===== src/rtl/klein_pkg.sv =====
// klein_pkg: shared types, default round counts and the 8-step serial schedule for KLEIN controllers.
package klein_pkg;

    typedef enum logic [1:0] {S_IDLE, S_RUN, S_FINAL, S_DONE} state_t;
    typedef enum logic [1:0] {M64 = 2'b00, M80 = 2'b01, M96 = 2'b10, MRSV = 2'b11} mode_t;

    localparam int NR64_DEF = 12;
    localparam int NR80_DEF = 16;
    localparam int NR96_DEF = 20;

    localparam logic [3:0] SELS_TAB [0:7] = '{4'b0111, 4'b1011, 4'b1001, 4'b0000,
                                              4'b0111, 4'b0011, 4'b0001, 4'b0000};
    localparam logic [4:0] SELK_TAB [0:7] = '{5'b00000, 5'b01010, 5'b01011, 5'b01010,
                                              5'b01100, 5'b10100, 5'b01110, 5'b01110};

endpackage


===== src/rtl/klein_sched_rom.sv =====
// klein_sched_rom: cnt-indexed lookup of {sels, selk}, forced to zero when not enabled.
module klein_sched_rom
    import klein_pkg::*;
(
    input  logic       en_i,
    input  logic [2:0] cnt_i,
    output logic [3:0] sels_o,
    output logic [4:0] selk_o
);

    assign sels_o = en_i ? SELS_TAB[cnt_i] : '0;
    assign selk_o = en_i ? SELK_TAB[cnt_i] : '0;

endmodule


===== src/rtl/klein_serial_ctrl.sv =====
// klein_serial_ctrl: start/busy/done/ack sequencer for the serial 8-cycle-per-round KLEIN datapath.
// Supports KLEIN-64/80/96 via a mode latched at start; every output is a decode of registered state.
module klein_serial_ctrl
    import klein_pkg::*;
#(
    parameter int NR64 = NR64_DEF,
    parameter int NR80 = NR80_DEF,
    parameter int NR96 = NR96_DEF,
    parameter int RW   = 5
) (
    input  logic          ck,
    input  logic          rst_n,
    input  logic          start,
    input  logic [1:0]    mode,
    input  logic          abort,
    input  logic          ack,
    output logic          busy,
    output logic [RW-1:0] round,
    output logic          round0,
    output logic          round1,
    output logic          last,
    output logic [3:0]    sels,
    output logic [4:0]    selk,
    output logic          done,
    output logic          err
);

    state_t        state_q, state_d;
    logic [2:0]    cnt_q, cnt_d;
    logic [RW-1:0] round_q, round_d;
    logic [RW-1:0] nr_q, nr_d;
    logic          err_q, err_d;
    logic [RW-1:0] nr_sel;

    assign nr_sel = (mode == M64) ? RW'(NR64) : (mode == M80) ? RW'(NR80) : RW'(NR96);

    always_ff @(posedge ck or negedge rst_n) begin
        if (!rst_n) begin
            state_q <= S_IDLE;
            cnt_q   <= '0;
            round_q <= '0;
            nr_q    <= RW'(NR96);
            err_q   <= 1'b0;
        end else begin
            state_q <= state_d;
            cnt_q   <= cnt_d;
            round_q <= round_d;
            nr_q    <= nr_d;
            err_q   <= err_d;
        end
    end

    always_comb begin
        state_d = state_q;
        cnt_d   = cnt_q;
        round_d = round_q;
        nr_d    = nr_q;
        err_d   = 1'b0;
        if (abort) begin
            state_d = S_IDLE;
            cnt_d   = '0;
            round_d = '0;
        end else begin
            unique case (state_q)
                S_IDLE: begin
                    if (start && mode == MRSV) err_d = 1'b1;
                    else if (start) begin
                        state_d = S_RUN;
                        cnt_d   = '0;
                        round_d = '0;
                        nr_d    = nr_sel;
                    end
                end
                S_RUN: begin
                    cnt_d = cnt_q + 3'd1;
                    // round reaches nr exactly as the last round's 8th step retires
                    if (cnt_q == 3'd7) begin
                        round_d = round_q + RW'(1);
                        if (round_q == nr_q - RW'(1)) state_d = S_FINAL;
                    end
                end
                S_FINAL: state_d = S_DONE;
                S_DONE: begin
                    if (ack) begin
                        state_d = S_IDLE;
                        cnt_d   = '0;
                        round_d = '0;
                    end
                end
            endcase
        end
    end

    assign busy   = (state_q == S_RUN) || (state_q == S_FINAL);
    assign round  = round_q;
    assign round0 = (state_q == S_RUN) && (round_q == '0);
    assign round1 = (state_q == S_RUN) && (round_q == RW'(1));
    assign last   = (state_q == S_FINAL);
    assign done   = (state_q == S_DONE);
    assign err    = err_q;

    klein_sched_rom u_rom (
        .en_i   (state_q == S_RUN),
        .cnt_i  (cnt_q),
        .sels_o (sels),
        .selk_o (selk)
    );

endmodule

===== config.mk =====
export PLATFORM = ihp-sg13g2
export DESIGN_NAME = klein_serial_ctrl
export DESIGN_NICKNAME = d
export VERILOG_FILES = /design/src/rtl/klein_pkg.sv /design/src/rtl/klein_sched_rom.sv /design/src/rtl/klein_serial_ctrl.sv
export SDC_FILE = /design/constraint.sdc
export NUM_CORES = 1
export LEC_CHECK = 0
export ABC_AREA = 1
export BUFFER_PORTS_ARGS = -buffer_cell sg13g2_buf_1
export CELL_PAD_IN_SITES_DETAIL_PLACEMENT = 1
export CELL_PAD_IN_SITES_GLOBAL_PLACEMENT = 1
export CORE_AREA = 25 25 92 95
export DETAILED_ROUTE_END_ITERATION = 16
export DIE_AREA = 0 0 117 120
export GPL_TIMING_DRIVEN = 0
export PLACE_DENSITY_LB_ADDON = 0.1
export REMOVE_ABC_BUFFERS = 1
export SLEW_MARGIN = 20
export SYNTH_ARGS = -nofsm -noshare
export SYNTH_HDL_FRONTEND = slang
export SYNTH_SLANG_ARGS = --single-unit

===== constraint.sdc =====
create_clock -name ck -period 1.2 [get_ports ck]
set_input_delay 0.3 -clock ck [delete_from_list [all_inputs] [get_ports ck]]
set_output_delay 0.3 -clock ck [all_outputs]
set_load 0.01 [all_outputs]

==> impl_metrics.toml, run 1 <==
[routing]
vias = 921
via_per_inst = 5.26
finalWirelength_mm = 3.92
wl_per_cell_um = 22.4
first_pass_iters = 4
ant_nets = 0
first_iter_violations = 49
drc_errors = 0

[min_path]
min_from = "mode[0]"
hp-class = "in2reg"
min_to = "nr_q[2]"
min_delay_path_depth = 3

[floorplanning]
die_area_mm2 = 0.0140
start_util_pct = 36.7
core_area_mm2 = 0.00451
io_pins = 27
placementRows = 18
nWellTaps = 0
die_y_um = 120
die_w_um = 117

[logic_synthesis]
yosys.area.top_type = "dfrbpq_1"
syn-cell-area_mm2 = 0.00165
yosysWarnings = 1
ys_ff_latch = 14
netlist.area_leader.share_pct = 41.5
syn-mean-instance-area_um2 = 12.7
ys_seq_area_share_pct = 41.5
synth_cells = 130
synth_cell_types = 23
synth_area_leaders = "dfrbpq_1 41%, nand2_1 12%, o21ai_1 7.7%"

[sta]
drv_fanout = 0
clock_skew_ns = 0.00234
fmax_ghz = 0.802
finalHoldViolations = 0
tns_ns = -0.0941
finalSetupViolCount = 3
worst_slack_ns = -0.0463
tightest_slew_ns = 0.247
min_period_ns = 1.25
rsz0062_at_grt = "true"
slew_violations = 0
slew_headroom_pct = 90.2
fin_crit_sh_pct = 104

[worst_setup_path]
cp.required_ns = 0.90
worstPathMaxFanout = 4
crit_path_cell_trace = "inv_2 > nor2_2 > buf_2 > inv_4 > nor2_2 > inv_2 > o21ai_1 > buf_2"
worstReg2RegEnd = "round[4]"
critPathKind = "reg2out"
worst_setup_path_start_kind = "register"
reg2reg_depth = 9
reg2reg_slack_ns = 0.08
critPathMaxStageDelay_ns = 0.21
r2r-start = "state_q[0]"
worstSetupEndpointType = "output pin"
cp.arrival_ns = 0.95
slowest_stage = "dfrbpq_2"

[clock_network]
cts_buffer_depth = 2
cts.clk_slew.worst_paths_ns = 0.08
clock-sinks = 14
clk_latency_ns = 0.18
htree_levels = 1
cts_tree = "done"
cts_buffers = 3
hold_buffers = 0
cts-root-buf = "buf_2"

[final_layout]
finalNetCount = 184
drive_gt1_share_pct = 24.6
syn2layout_area_growth_pct = 24.4
final-instance-count-excl-fill = 175
antenna_cells = 0
fillers = 354

[global_routing]
antenna_found_initial = 0
grt_pass1_vias = 1014
grt_first_pass_wirelength_mm = 6.31
grtUsageTotal_pct = 4.02
grt_overflow = 0
grt_max_degree = 9

[place]
port_buffers = 26
place_congestion = 0.498
placedCellCount = 158
hpwl_mm = 3.08

[power_and_ir_drop]
irDropWorstVdd_uv = 4540
leakage_nw = 143
p_per_area_mw_per_mm2 = 834

[status]
status = "complete, but fails checks"
violations = "negative setup slack"

[job]
drv_cap = 0
how the worst max path moves through the flow:
| stage | startpoint | end | slack (ns) |
|---|---|---|---|
| after detailed placement | start | round[2] | -0.04 |
| after global routing | state_q[0] | sels[3] | -0.15 |
| after CTS | state_q[0] | selk[3] | -0.05 |
| after floorplan | state_q[0] | selk[3] | 0.14 |
| after global placement | state_q[0] | selk[3] | 0.01 |
| final | state_q[0] | selk[3] | -0.05 |
cell families (layout without fill, tap and decap cells):
| family | Yosys count | in the layout | synth area share, % |
|---|---|---|---|
| simple gates | 68 | 68 | 34.7 |
| compound gates | 19 | 19 | 10.8 |
| xor+xnor | 4 | 4 | 3.51 |
| flops | 14 | 14 | 41.5 |
| buf+inv | 25 | 70 | 9.55 |
cells in the final DEF, fill, tap and decap left out, types with 6 or more instances in the layout:
master and instances:
dfrbpq_1 10, buf_1 26, buf_2 19, nor2_2 6, nor2_1 11, nand3_1 8, o21ai_1 14, inv_1 19
nand2_1 26
power by group:
group	internal, mW	switching (mW)	total, mW
combinational	0.320	0.400	0.719
sequential	0.784	0.0650	0.849
clock	0.0506	0.0954	0.146
synth_stat cells:
library cell	n
nor2_1	13
a21oi_2	1
nor2_2	4
nor4_1	1
nand2_1	27
o21ai_1	14
nand2b_1	3
xnor2_1	3
nand4_1	1
nand2b_2	1
dfrbpq_1	14
a21oi_1	4
inv_1	22
buf_8	1
nor3_1	2
inv_2	2
and3_1	1
and2_1	1
nand3b_1	1
nand3_1	8
nor2b_1	2
nand2_2	3
xor2_1	1
worst max-delay path, delay by kind of cell (launching register included):
kind,cells,cell delay [ns]
DFF,1,0.21
buffers and inverters,5,0.32
AOI/OAI and AO/OA,1,0.09
and+or+nand+nor,2,0.14
registers in the layout, indices dropped and copies added, names as in the netlist:
| register | count |
|---|---|
| cnt_q | 3 |
| state_q | 2 |
| round | 5 |
| nr_q | 3 |
| err | 1 |
layer usage:
layer,wire (µm),GRT usage [%]
Metal3,1660,5.96
Metal2,2180,10.8
Metal4,80,0
Metal5,0,0
stage by stage:
stage	hold slack (ns)	utilization, %	power [mW]	instance area, µm²	setup slack [ns]
floorplan	0.282	-	1.22	1630	0.139
global placement	0.299	40.3	1.39	1820	0.0147
detailed placement	0.308	40.8	1.42	1840	-0.0433
CTS	0.297	43.7	1.66	1970	-0.0531
global route	0.298	45.6	1.85	2060	-0.148
finish	0.311	45.6	1.71	2060	-0.0463
layout make-up:
cell class | count | area, µm² | area share, %
Inverter | 24 | 147 | 7.15
Multi-Input combinational cell | 91 | 831 | 40.4
Timing Repair Buffer | 43 | 357 | 17.4
Sequential cell | 14 | 693 | 33.7
Clock buffer | 3 | 27.2 | 1.32
what timing repair did:
action / 4_1_cts / 5_1_grt
setup buffers: 9 / 7
hold endpoints to repair: 0 / 0
gates resized for setup: 18 / 14
endpoints found under the setup margin: 12 / 19
cloned: 0 / 0
pin swaps: 4 / 7
Power figures use the tool's default switching activity.
==> run 2, diff against run 1 <==
--- a/config.mk
+++ b/config.mk
@@ -9,9 +9,10 @@
 export BUFFER_PORTS_ARGS = -buffer_cell sg13g2_buf_1
 export CELL_PAD_IN_SITES_DETAIL_PLACEMENT = 1
 export CELL_PAD_IN_SITES_GLOBAL_PLACEMENT = 1
-export CORE_AREA = 25 25 92 95
+export CORE_AREA = 25 25 91 94
+export CTS_BUF_LIST = sg13g2_buf_2
 export DETAILED_ROUTE_END_ITERATION = 16
-export DIE_AREA = 0 0 117 120
+export DIE_AREA = 0 0 116 119
 export GPL_TIMING_DRIVEN = 0
 export PLACE_DENSITY_LB_ADDON = 0.1
 export REMOVE_ABC_BUFFERS = 1
==> constraint.sdc (replaced) <==
create_clock -name ck -period 1.2 [get_ports ck]
set_input_delay 0.06 -clock ck [delete_from_list [all_inputs] [get_ports ck]]
set_output_delay 0.06 -clock ck [all_outputs]
set_load 0.01 [all_outputs]
==> impl_metrics.toml, run 2 (synthesized netlist as in run 1, its figures left out) <==
[power_and_ir_drop]
power.internal_mw = 1.04
power_frac_clock_pct = 9.3
p_sw_share_pct = 32.8
switchingPower_mw = 0.510
total_power_mw = 1.55
irDropWorstVdd_uv = 3830
leakage_nw = 130
p_per_area_mw_per_mm2 = 826
seqPwrFrac_pct = 54.9
pwr-share-comb_pct = 35.7

[routing]
drc_errors = 0
metal2Wirelength_mm = 2.05
wl_metal3_mm = 1.70
finalWirelength_mm = 3.82
wl_per_cell_um = 23.5
wl_metal4_um = 66
first_iter_violations = 53
ant_nets = 0
via_per_inst = 5.42
first_pass_iters = 4
vias = 878

[sta]
tns_ns = 0
min_period_ns = 1.07
rsz0062_at_grt = "false"
tightest_slew_ns = 0.236
worst_slack_ns = 0.127
slew_headroom_pct = 90.6
timing.hold.ws_ns = 0.0631
drv_fanout = 0
finalSetupViolCount = 0
fin_crit_sh_pct = 89.4
slew_violations = 0
fmax_ghz = 0.932
clock_skew_ns = 0.00334
finalHoldViolations = 0

[final_layout]
syn2layout_area_growth_pct = 13.8
post-route-util_pct = 44.9
fillers = 340
drive_gt1_share_pct = 11.1
antenna_cells = 0
multiInputGateArea_um2 = 809
seq_area_um2 = 688
layout_common_cells = "28 x buf_1, 27 x nand2_1, 21 x inv_1, 14 x o21ai_1"
finalNetCount = 171
mostFrequentLayoutCell = "buf_1"
largest_reg_flops = 5

[floorplanning]
die_area_mm2 = 0.0138
io_pins = 27
die_y_um = 119
placementRows = 17
core_area_mm2 = 0.00419
die_w_um = 116
nWellTaps = 0
start_util_pct = 39.4

[global_routing]
grt_overflow = 0
grtUsageTotal_pct = 3.95
grt_first_pass_wirelength_mm = 6.17
antenna_found_initial = 0
grt_pass1_vias = 978
grt_max_degree = 9

[worst_setup_path]
crit_family = "buffers and inverters"
crit_path_cell_trace = "inv_1 > nor2_2 > inv_2 > nor2_1 > inv_1 > o21ai_1 > buf_2"
cp_num_buf_inv = 4
worstPathMaxFanout = 8
cp.required_ns = 1.14
worst_setup_path_start_kind = "register"
critPathMaxStageDelay_ns = 0.23
worstSetupEndpointType = "output pin"
cp.arrival_ns = 1.01
critPathKind = "reg2out"
worstReg2RegEnd = "round[0]"
r2r-start = "state_q[1]"
reg2reg_depth = 9
crit_top_cell = "inv_1"
slowest_stage = "dfrbpq_2"
reg2reg_slack_ns = 0.15

[clock_network]
cts_buffers = 3
cts_tree = "done"
clock-sinks = 14
htree_levels = 1
cts-root-buf = "buf_2"
clk_latency_ns = 0.18
cts.clk_slew.worst_paths_ns = 0.08
cts_buffer_depth = 2

[min_path]
hp-class = "in2reg"
min_to = "nr_q[2]"
min_delay_path_depth = 3
min_from = "mode[0]"

[status]
status = "finished clean"

[place]
hpwl_mm = 3.23
place_congestion = 0.499
port_buffers = 26
pre_cts_slack_ns = 0.0649

[job]
drv_cap = 0
-- run 2: how the worst max path moves through the flow --
| stage | from | end | cells after the start |
|---|---|---|---|
| 5_1_grt | state_q[0] | selk[3] | 7 |
| 2_1_floorplan | state_q[0] | round[0] | 7 |
| 6_report | state_q[0] | selk[3] | 7 |
| 3_5_place_dp | state_q[0] | round[4] | 8 |
| 4_1_cts | state_q[0] | round[4] | 8 |
| 3_3_place_gp | state_q[0] | round[2] | 7 |
-- run 2: area by class of cell --
| class | instances | area share [%] |
|---|---|---|
| clock buffers | 3 | 1.45 |
| multi-input cells | 91 | 43.0 |
| inverters | 24 | 7.23 |
| repair buffers | 30 | 11.8 |
| flip-flops and latches | 14 | 36.5 |
-- run 2: metal layers --
metal / vias to the layer above / track usage (%) / part of all wire (%)
Metal3: 6 / 6.28 / 44
Metal4: 0 / 0 / 1.7
Metal5: - / 0 / 0
Metal2: 389 / 9.99 / 54
Metal1: 483 / - / -
-- run 2: through the flow --
step	std cells	instance area (µm²)
floorplan	129	1630
global placement	155	1820
detailed placement	158	1840
CTS	161	1870
global route	162	1880
finish	162	1880
-- run 2: power groups by stage --
stage | registers [mW] | clock network [mW] | logic (mW)
4_1_cts | 0.853 | 0.150 | 0.561
3_3_place_gp | 0.866 | 0 | 0.527
3_5_place_dp | 0.869 | 0 | 0.554
2_1_floorplan | 0.853 | 0 | 0.364
6_report | 0.853 | 0.145 | 0.555
5_1_grt | 0.865 | 0.165 | 0.638
-- run 2: worst reg2reg max path, stage by stage, from the launching register on --
cell and delay, ns:
dfrbpq_1 0.23, nand2_1 0.06, inv_1 0.05, nand3b_1 0.14
nand2b_1 0.10, nor2_2 0.06, nand2b_2 0.05, buf_2 0.13
nand2_1 0.07, o21ai_1 0.04
-- run 2: repair_timing --
action                                  4_1_cts  5_1_grt
setup buffers                                 0        1
endpoints found under the setup margin        1        6
resized for setup                             1        3
pin swaps                                     0        1
hold buffers                                  0        0
==> run 3, diff against run 2 <==
--- a/config.mk
+++ b/config.mk
@@ -9,13 +9,14 @@
 export BUFFER_PORTS_ARGS = -buffer_cell sg13g2_buf_1
 export CELL_PAD_IN_SITES_DETAIL_PLACEMENT = 1
 export CELL_PAD_IN_SITES_GLOBAL_PLACEMENT = 1
-export CORE_AREA = 25 25 91 94
+export CORE_AREA = 25 25 101 104
 export CTS_BUF_LIST = sg13g2_buf_2
 export DETAILED_ROUTE_END_ITERATION = 16
-export DIE_AREA = 0 0 116 119
+export DIE_AREA = 0 0 126 129
 export GPL_TIMING_DRIVEN = 0
 export PLACE_DENSITY_LB_ADDON = 0.1
 export REMOVE_ABC_BUFFERS = 1
+export SKIP_LAST_GASP = 1
 export SLEW_MARGIN = 20
 export SYNTH_ARGS = -nofsm -noshare
 export SYNTH_HDL_FRONTEND = slang
==> impl_metrics.toml, run 3 (synthesized netlist as in run 1, its figures left out) <==
[status]
status = "finished clean"

[clock_network]
clock-sinks = 14
hold_buffers = 0
cts_buffers = 3
cts-root-buf = "buf_2"
clk_latency_ns = 0.18
cts_buffer_depth = 2
htree_levels = 1
cts_tree = "done"
cts.clk_slew.worst_paths_ns = 0.08

[sta]
slew_violations = 0
clock_skew_ns = 0.00534
fin_crit_sh_pct = 92.0
worst_slack_ns = 0.0960
finalSetupViolCount = 0
finalHoldViolations = 0
min_period_ns = 1.10
tightest_slew_ns = 0.245
fmax_ghz = 0.906
drv_fanout = 0
slew_headroom_pct = 90.2
timing.hold.ws_ns = 0.0601
rsz0062_at_grt = "true"

[global_routing]
grtUsageTotal_pct = 3.55
antenna_found_initial = 0
grt_max_degree = 9
use_metal4_pct = 0
grt_overflow = 0
metal2_usage_pct = 9.21
grt_pass1_vias = 978
grt_first_pass_wirelength_mm = 6.28
use_metal3_pct = 5.48
grt-busiest-layer = "Metal2"

[worst_setup_path]
reg2reg_depth = 8
worstPathMaxFanout = 8
cp_num_buf_inv = 2
slowest_stage = "dfrbpq_2"
cp.arrival_ns = 1.16
critPathKind = "reg2reg"
worstReg2RegEnd = "round[2]"
worstSetupEndpointType = "register"
worst_setup_path_start_kind = "register"
crit_family = "simple AND/OR/NAND/NOR gates"
cp.required_ns = 1.25
critPathMaxStageDelay_ns = 0.23
crit_path_cell_trace = "inv_1 > nor2_2 > nand2_2 > a21oi_2 > nand2b_2 > buf_4 > nand2_1 > o21ai_1"
r2r-start = "state_q[0]"
reg2reg_slack_ns = 0.1

[floorplanning]
nWellTaps = 0
die_area_mm2 = 0.0163
core_area_mm2 = 0.00570
start_util_pct = 29.0
placementRows = 20
die_y_um = 129
die_w_um = 126
io_pins = 27

[power_and_ir_drop]
leakage_nw = 224
irDropWorstVdd_uv = 5760
p_per_area_mw_per_mm2 = 832

[final_layout]
antenna_cells = 0
fillers = 457
drive_gt1_share_pct = 10.4
largest_reg_flops = 5
final_cell_area_mm2 = 0.00190
mostFrequentLayoutCell = "buf_1"
syn2layout_area_growth_pct = 15.1
finalNetCount = 173
layout_common_cells = "31 x buf_1, 27 x nand2_1, 21 x inv_1, 14 x o21ai_1"
final-instance-count-excl-fill = 164

[job]
drv_cap = 0

[routing]
drc_errors = 0
wl_per_cell_um = 24.2
finalWirelength_mm = 3.97
first_iter_violations = 36
via_per_inst = 5.55
first_pass_iters = 4
ant_nets = 0
vias = 910

[place]
place_area_mm2 = 0.00184
port_buffers = 26
placedCellCount = 158
place_congestion = 0.500
pre_cts_slack_ns = 0.0473
hpwl_mm = 3.31

[min_path]
min_to = "nr_q[2]"
min_delay_path_depth = 3
hp-class = "in2reg"
min_from = "mode[0]"
run 3: changes by cell type in the layout (fill, tap and decap cells not counted):
cell	delta
inv_4	+1
inv_2	-1
buf_4	+1
buf_2	-2
buf_1	+3
run 3: worst max-delay path by stage:
stage / startpoint / end / slack, ns / depth (start not counted)
after detailed placement: state_q[0] / round[2] / 0.05 / 8
final: state_q[0] / round[2] / 0.1 / 8
after global placement: state_q[0] / round[0] / 0.18 / 7
after CTS: state_q[0] / round[2] / -0.007 / 8
after global routing: state_q[0] / round[0] / -0.007 / 8
after floorplan: state_q[0] / round[0] / 0.35 / 7
run 3: final cells by class:
class	instances	area, µm²	area share (%)
multi-input combinational	91	809	42.5
sequential	14	688	36.1
timing repair buffer	32	240	12.6
inverter	24	140	7.34
clock buffer	3	27.2	1.43
run 3: worst register-to-register path, stage by stage (launching register included):
cell and delay (ns):
dfrbpq_2 0.23, inv_1 0.05, nor2_2 0.14, nand2_2 0.12
a21oi_2 0.10, nand2b_2 0.13, buf_4 0.12, nand2_1 0.05
o21ai_1 0.04
run 3: metal layers:
layer | vias to the layer above | wire length, µm
Metal1 | 486 | -
Metal2 | 416 | 2140
Metal3 | 8 | 1750
Metal4 | 0 | 75
Metal5 | - | 0
run 3: stage by stage:
stage	util, %	power (mW)	TNS (ns)
after floorplan	-	1.22	0
after global placement	31.9	1.40	0
after detailed placement	32.3	1.43	0
after CTS	32.8	1.57	-0.0140
after global routing	33.4	1.71	-0.0167
final	33.4	1.58	0
run 3: power breakdown:
part	internal [mW]	switching, mW	total (mW)
Combinational	0.227	0.359	0.586
Sequential	0.781	0.0717	0.853
Clock	0.0506	0.0947	0.145
Total	1.06	0.525	1.58
run 3: what timing repair did:
| item | 4_1_cts | 5_1_grt |
|---|---|---|
| endpoints found under the setup margin | 2 | 7 |
| setup buffers | 0 | 3 |
| pin swaps | 0 | 2 |
| gates resized for setup | 1 | 4 |
| cloned | 0 | 0 |
